[src/rtl/pcie_gen3_lane_descrambler.sv]
// pcie_gen3_lane_descrambler: multi-lane PCIe Gen3 128b/130b receive descrambler.
// Keeps one 23-bit Galois LFSR per lane. DATA blocks are XORed with the keystream.
// Ordered sets are bypassed: SKP and bad-header blocks freeze the LFSR, and EIEOS
// reloads the seed on its last beat. All outputs are registered (1-cycle latency).
// Ports:
//   clk, reset      clock, asynchronous active-high reset
//   in_valid        beat valid (no backpressure)
//   in_data         lane n at [n*LANE_BYTES*8 +: LANE_BYTES*8], byte 0 earliest
//   in_block_start  first beat of a 130-bit block
//   in_sync_hdr     block sync header, sampled with in_block_start
//   in_reseed       load every LFSR with its seed on the next edge
//   out_valid, out_data, out_block_start, out_sync_hdr  registered beat
//   out_sync_err    pulse: illegal sync header on a block start
//   out_align_err   pulse: block start seen at the wrong beat position
module pcie_gen3_lane_descrambler #(
    parameter int NUM_LANES  = 4,
    parameter int LANE_BYTES = 4
) (
    input  logic                              clk,
    input  logic                              reset,
    input  logic                              in_valid,
    input  logic [NUM_LANES*LANE_BYTES*8-1:0] in_data,
    input  logic                              in_block_start,
    input  logic [1:0]                        in_sync_hdr,
    input  logic                              in_reseed,
    output logic                              out_valid,
    output logic [NUM_LANES*LANE_BYTES*8-1:0] out_data,
    output logic                              out_block_start,
    output logic [1:0]                        out_sync_hdr,
    output logic                              out_sync_err,
    output logic                              out_align_err
);
    localparam int BEATS_PER_BLOCK = 16 / LANE_BYTES;
    localparam int LW = LANE_BYTES * 8;
    localparam int W = NUM_LANES * LW;
    localparam int CW = BEATS_PER_BLOCK > 1 ? $clog2(BEATS_PER_BLOCK) : 1;
    localparam logic [CW-1:0] LAST = CW'(BEATS_PER_BLOCK - 1);
    localparam logic [8*23-1:0] SEEDS = {23'h1BB807, 23'h0277CE, 23'h19CFC9, 23'h010F12,
                                         23'h18C0DB, 23'h1EC760, 23'h0607BB, 23'h1DBFBC};
    localparam logic [2:0] T_DATA = 3'd0, T_OS = 3'd1, T_SKP = 3'd2, T_EIEOS = 3'd3, T_BAD = 3'd4;

    logic [2:0]    blk_type, blk_type_nxt, hdr_type, cur_type;
    logic [CW-1:0] cnt, cnt_nxt, beat;
    logic          hold, eieos_end;
    logic [W-1:0]  keystream;

    // Classify a block from its sync header and the first symbol of lane 0.
    assign hdr_type = in_sync_hdr == 2'b10 ? T_DATA :
                      in_sync_hdr == 2'b01 ? (in_data[7:0] == 8'hAA ? T_SKP :
                                              in_data[7:0] == 8'h00 ? T_EIEOS : T_OS) : T_BAD;
    // A start beat always counts as beat 0 and uses its own header; other beats
    // inherit the type of the block in progress.
    assign cur_type  = in_block_start ? hdr_type : blk_type;
    assign beat      = in_block_start ? '0 : cnt;
    assign hold      = cur_type == T_SKP || cur_type == T_BAD;
    assign eieos_end = cur_type == T_EIEOS && beat == LAST;

    always_ff @(posedge clk or posedge reset) begin
        if (reset) begin
            blk_type <= T_DATA;
            cnt      <= '0;
        end else begin
            blk_type <= blk_type_nxt;
            cnt      <= cnt_nxt;
        end
    end

    always_comb begin
        blk_type_nxt = in_valid ? cur_type : blk_type;
        cnt_nxt      = !in_valid ? cnt : beat == LAST ? '0 : beat + CW'(1);
    end

    for (genvar n = 0; n < NUM_LANES; n++) begin : g_lane
        localparam logic [22:0] SEED = SEEDS[n*23 +: 23];
        logic [22:0]   lfsr, lfsr_adv;
        logic [LW-1:0] ks;

        // Whole-beat unroll: bit i of the lane word takes key bit i, LSB-first per byte.
        always_comb begin
            lfsr_adv = lfsr;
            ks       = '0;
            for (int i = 0; i < LW; i++) begin
                ks[i]    = lfsr_adv[22];
                lfsr_adv = {lfsr_adv[21:0], 1'b0} ^ (lfsr_adv[22] ? 23'h210125 : 23'h0);
            end
        end

        // Reseed wins over everything, including the EIEOS reload on the same edge.
        always_ff @(posedge clk or posedge reset) begin
            if (reset) lfsr <= SEED;
            else if (in_reseed) lfsr <= SEED;
            else if (in_valid && !hold) lfsr <= eieos_end ? SEED : lfsr_adv;
        end

        assign keystream[n*LW +: LW] = ks;
    end

    always_ff @(posedge clk or posedge reset) begin
        if (reset) begin
            out_valid       <= 1'b0;
            out_data        <= '0;
            out_block_start <= 1'b0;
            out_sync_hdr    <= 2'b00;
            out_sync_err    <= 1'b0;
            out_align_err   <= 1'b0;
        end else begin
            out_valid       <= in_valid;
            out_block_start <= in_block_start;
            out_sync_hdr    <= in_sync_hdr;
            out_sync_err    <= in_valid && in_block_start && (in_sync_hdr == 2'b00 || in_sync_hdr == 2'b11);
            out_align_err   <= in_valid && (in_block_start ? cnt != '0 : cnt == '0);
            if (in_valid) out_data <= cur_type == T_DATA ? in_data ^ keystream : in_data;
        end
    end
endmodule
[config.mk]
export PLATFORM = asap7
export DESIGN_NAME = pcie_gen3_lane_descrambler
export DESIGN_NICKNAME = d
export VERILOG_FILES = /design/src/rtl/pcie_gen3_lane_descrambler.sv
export SDC_FILE = /design/constraint.sdc
export NUM_CORES = 1
export LEC_CHECK = 0
export ABC_CLOCK_PERIOD_IN_PS = 850
export BUFFER_PORTS_ARGS = -buffer_cell BUFx4_ASAP7_75t_R
export CAP_MARGIN = 20
export CELL_PAD_IN_SITES_DETAIL_PLACEMENT = 1
export CELL_PAD_IN_SITES_GLOBAL_PLACEMENT = 1
export CORE_MARGIN = 1.2
export CORE_UTILIZATION = 35
export CORNER = BC
export CTS_CLUSTER_SIZE = 8
export DETAILED_ROUTE_END_ITERATION = 10
export GPL_ROUTABILITY_DRIVEN = 0
export PLACE_DENSITY = 0.65
export SLEW_MARGIN = 20
export SYNTH_ARGS = -nofsm -noshare
export SYNTH_HDL_FRONTEND = slang
export SYNTH_SLANG_ARGS = --single-unit
[constraint.sdc]
# times in ps, capacitances in fF
create_clock -name clk -period 850 [get_ports clk]
set_input_delay 0 -clock clk [delete_from_list [all_inputs] [get_ports clk]]
set_output_delay 0 -clock clk [all_outputs]
set_load 2 [all_outputs]
Word-level counts from Yosys, hierarchy flattened
Index checks and enable logic that the tools add are counted.
Widths: inputs -> output; s select.

storage, ports and cells
  flip-flop bits (word level) = 231
  input port bits = 135
  output and inout bits = 134
  logic and storage cells = 313

operators by class
  add/subtract/negate cells = 1
  equal/unequal tests = 8
  muxes and demuxes = 149
  bitwise operators = 129
  reduce and logical (&&, ||, !) cells = 14

operator list
  operator             count
  $xor 23x22->23       128
  $mux 22              128
  $mux 23              12
  $mux 128             1
  $xor 128x128->128    1
  $mux 3               3
  $eq 8x8->1 const B   1
  $logic_not 8->1      1
  $mux 2               4
  $eq 2x2->1 const B   3
  $eq 3x2->1 const B   2
  $logic_and 1x1->1    5
  $logic_not 2->1      2
  $reduce_bool 2->1    2
  $eq 3x3->1 const B   1
  $logic_not 3->1      1
  $add 2x1->2 const B  1
  $eq 2x1->1 const B   1
  $logic_or 1x1->1     2
  $logic_not 1->1      1
  $mux 1               1

Depth between registers and ports, before layout
  depth after elaboration = 67
  gate-level depth with buffers = 15
  gate-level depth less buffers = 14

Worst setup path before layout
No wires, ideal clock.

  path kind = reg2reg
  from = register g_lane[2].lfsr[22]
  to = register g_lane[2].lfsr[17]
  arrival time = 459.5 ps
  required time = 835.3 ps
  setup slack = 375.8 ps
  cell stages (with the launch flop) = 16
  path through = DFFASRHQNx1 BUFx6f XNOR2x1 XNOR2x1 XNOR2x1 XNOR2x2 XOR2x2 XNOR2x2 XOR2x2 XNOR2x2 XOR2x2 XNOR2x2 XOR2x2 XOR2x2 XNOR2x1 OA21x2

on the way
  word-level cells in the longest chain between the ends = 51
  elaborated cells on any way between the ends = 60

RTL lines
  element                           RTL line  text
  from (decl)                       75        logic [22:0] lfsr, lfsr_adv;
  from (signal assigned)            92        else if (in_valid && !hold) lfsr <= eieos_end ? SEED : lfsr_adv;
  $mux 22 (*)                       84        lfsr_adv = {lfsr_adv[21:0], 1'b0} ^ (lfsr_adv[22] ? 23'h210125 : 23'h0);
  $xor 23x22->23 (*) (2 in series)  84
  $mux 22                           84
  $xor 23x22->23 (*) (2 in series)  84
  $mux 22                           84
  $xor 23x22->23 (*) (2 in series)  84
  $mux 22                           84
  $xor 23x22->23 (*) (2 in series)  84
  [... 27 more ...]                 n/a
  $mux 22                           84
  $xor 23x22->23 (*) (2 in series)  84
  $mux 22                           84
  $xor 23x22->23 (*) (2 in series)  84
  $mux 22                           84
  $xor 23x22->23 (*) (2 in series)  84
  $mux 23 (*) (2 in series)         92
  $mux 23 (*)                       91        else if (in_reseed) lfsr <= SEED;

Every way passes the cells marked *; elsewhere a longest branch is shown, timed or not. The select of a mux whose other input is x is not followed.
A chain may end at the register's enable or synchronous reset.

Final worst setup path
  from = register g_lane[3].lfsr[22]
  to = register out_data[126]

on the way
  word-level cells in the longest chain between the ends = 47
  elaborated cells on any way between the ends = 56

RTL lines
  element                           RTL line  text
  from (decl)                       75
  from (signal assigned)            92
  $mux 22 (*)                       84
  $xor 23x22->23 (*) (2 in series)  84
  $mux 22                           84
  $xor 23x22->23 (*) (2 in series)  84
  $mux 22                           84
  $xor 23x22->23 (*) (2 in series)  84
  $mux 22                           84
  $xor 23x22->23 (*) (2 in series)  84
  [... 24 more ...]                 n/a
  $mux 22                           84
  $xor 23x22->23 (*) (2 in series)  84
  $mux 22                           84
  $xor 23x22->23 (*) (2 in series)  84
  $mux 22                           84
  $xor 23x22->23 (*) (2 in series)  84
  $xor 128x128->128 (*)             112       if (in_valid) out_data <= cur_type == T_DATA ? in_data ^ keystream : in_data;
  $mux 128 (*)                      112
  to (signal assigned)              112
  to (decl)                         27        output logic [NUM_LANES*LANE_BYTES*8-1:0] out_data,

Every way passes the cells marked *; elsewhere a longest branch is shown, timed or not.

==> metrics.txt <==
cells on worst reg2reg path 16; Setup crit end out_data[126]; path length in cells of the critical path 16; Slew Viols, Final 0; GRT Overall Usage 0.09491; Clock Latency Late Sink 70 ps; setup violators final 0; Syn Area/Cell 0.1576 µm²; global-route wire length before repair between 10,000 and 15,000 µm; largest net degree at the start of global routing between 100 and 150; prevailing post-synth register cell DFFASRHQNx1; Setup crit start kind flip-flop; vias about 19,000; vias in the first global route approximately 19,000; DR iter-0 viols 258; CTS root buffer BUFx8; required time worst endpoint roughly 900 ps; Die W approximately 30 µm; Final period util 0.6377; Sink Count 231; clk slew on worst S/H paths between 7 and 8 ps; status complete, no violations; Syn. warnings 1; die height between 30 and 40 µm; Initial Util 0.3527; Slew HR 0.2482; hold depth 5; layout net count between 2,000 and 3,000; cell with the most instances on the worst path XNOR2x2; crit path max-delay cell type DFFASRHQNx1; CORE AREA about 760 µm²; HPWL after detailed placement ~5000 µm; Distinct cells, synth 28; M3 wire length 3737 µm; H-tree levels 2; Final Skew 6.393 ps; Synth Instances 1,704; Synth Cell Area ~270 µm²; ANT cells 0; Hold/Removal Path Class input port to flip-flop; family with the most delay on the worst path XOR/XNOR gates; kind of critical path flip-flop to flip-flop; CTS tree built; IO Port Bufs between 200 and 300; FF+latch count, synth approximately 230; TritonRoute pass-1 iters 4; mean routed wirelength per cell 2.460 µm; fillers between 4,000 and 5,000; Critical R2R Launch g_lane[3].lfsr[22]; R2R Setup Slk slightly above 300 ps; area delta synth->final 32.85%; fraction of layout cells with a size suffix above 1 0.6114; total gr overflow 0; Setup TNS Final 0 ps; I/O pin total roughly 270; final wirelength between 7000 and 8000 µm; CP Capture Type flip-flop; CP max stage delay ~68 ps; total length of routed M4 wires around 410 µm; f_max about 1800 MHz; die footprint 906.1 µm²; HP Start in_reseed; worst-path fanout max 8; maximum root-to-sink buffer count 3; max-cap viol count 0; asr flop ratio synth 1.000; Worst EP arrival 597 ps; worst r2r dst out_data[126]; Worst Tran Pin Value 240.6 ps; sequential area share after synthesis 0.3260; Critical path origin g_lane[3].lfsr[22]; Final min period between 500 and 600 ps; unrepaired setup endpoints after global routing no; wl on M2 approximately 2800 µm; Vias/cell around 6.5; Post-DRT Antenna Nets 0; final-report hold violation count 0; crit path buf inv count 2; CTS buffer count 34; DRC 0; CP cell instances XNOR2x1 -> XNOR2x2 -> XNOR2x2 -> XOR2x2 -> XNOR2x2 -> XOR2x2 -> XNOR2x2 -> XNOR2x1 -> XOR2x2 -> XNOR2x1 -> XNOR2x2 -> OAI21x1 -> BUFx2 -> AND3x1 -> BUFx2 -> AOI21x1; row cnt 102
cells in the final DEF, fill, tap and decap left out, types with 4 or more instances in the layout:
| cell type | instances |
|---|---|
| OA21x2 | 125 |
| TIEHIx1 | 231 |
| AND3x1 | 26 |
| BUFx4 | 268 |
| DFFASRHQNx1 | 231 |
| XOR2x2 | 105 |
| BUFx2 | 509 |
| AOI22x1 | 42 |
| OR3x1 | 52 |
| XOR2x1 | 5 |
| NAND2x1 | 160 |
| INVx1 | 151 |
| XNOR2x1 | 35 |
| AO21x1 | 8 |
| AO32x1 | 4 |
| BUFx8 | 5 |
| AOI21x1 | 25 |
| BUFx3 | 7 |
| XNOR2x2 | 551 |
| BUFx16f | 32 |
| OAI22x1 | 40 |
| OR2x2 | 25 |
| OAI21x1 | 25 |
sequential cells by signal, indices dropped and copies added, names as in the netlist:
name	count
blk_type	3
cnt	2
g_lane.lfsr	92
out_align_err	1
out_block_start	1
out_data	128
out_sync_err	1
out_sync_hdr	2
out_valid	1
final cells by class:
cell class                      count  area [µm²]  share of cell area
Sequential cell                   231       87.57              0.2454
Clock inverter                      1      0.1458           0.0004086
Multi-Input combinational cell   1240       168.3              0.4716
Timing Repair Buffer              787       65.93              0.1848
Clock buffer                       36       10.57             0.02962
Tie cell                          231       10.10             0.02832
Tap cell                          256       7.465             0.02092
Inverter                          153       6.751             0.01892
Yosys cell counts (all sizes together), types with 27 or more instances:
cell type  count  share of area
AOI22         42          0.023
OAI22         40          0.022
DFFASRHQN    231           0.33
NAND2        160          0.052
INV          153          0.025
OA21         125          0.047
BUF           79          0.023
OR3           53          0.017
XOR2         110          0.066
AND3          27         0.0088
XNOR2        586           0.35
worst register-to-register path, delay by kind of cell, from the launching register on:
kind / cells / stage delay, ps
compound gates: 2 / 19
simple gates: 1 / 17
buf+inv: 2 / 33
flops: 1 / 68
xor+xnor: 11 / 393
kinds of logic (layout without fill, tap and decap cells):
family          Yosys count  count (layout)  share of synthesized area
xor+xnor                696             696                     0.4178
simple gates            274             274                    0.08978
compound gates          270             270                     0.1185
buf+inv                 232             977                    0.04777
flops                   231             231                     0.3260
other cells               1             231                  0.0001628
timing repair:
item,4_1_cts,5_1_grt
hold buffers,488,20
setup buffers,0,0
endpoints found under the hold margin,214,27
resized for setup,0,0
worst min-delay path by stage:
| stage | to | slack (ps) |
|---|---|---|
| after floorplan | out_block_start | -10 |
| after global placement | out_sync_hdr[1] | 10 |
| after detailed placement | out_sync_hdr[1] | 10 |
| after CTS | out_sync_hdr[0] | -38 |
| after global routing | out_data[39] | 0.5 |
| final | g_lane[2].lfsr[0] | 1 |
per-layer routing:
| metal | GRT usage | vias up | part of all wire |
|---|---|---|---|
| M1 | - | 6989 | - |
| M2 | 0.2116 | 11108 | 0.39 |
| M3 | 0.2071 | 816 | 0.52 |
| M4 | 0.01866 | 255 | 0.057 |
| M5 | 0.02196 | 0 | 0.038 |
| M6 | 0 | 0 | 0 |
| M7 | 0 | - | 0 |
stage by stage:
step | util | cells | setup slack [ps] | instance area (µm²) | hold WS (ps)
CTS | 0.4663 | 2914 | 313.4 | 355.1 | -38.23
finish | 0.4686 | 2935 | 307.9 | 356.8 | 1.246
global placement | 0.4051 | 2388 | 343.1 | 308.4 | 9.646
global route | 0.4686 | 2935 | 296.5 | 356.8 | 0.5088
floorplan | - | 1934 | 198.8 | 278.7 | -9.972
detailed placement | 0.4055 | 2389 | 332.5 | 308.8 | 9.635
Power is not shown: default switching activity piles up to over one toggle a cycle in this logic, so the estimate is an artifact.
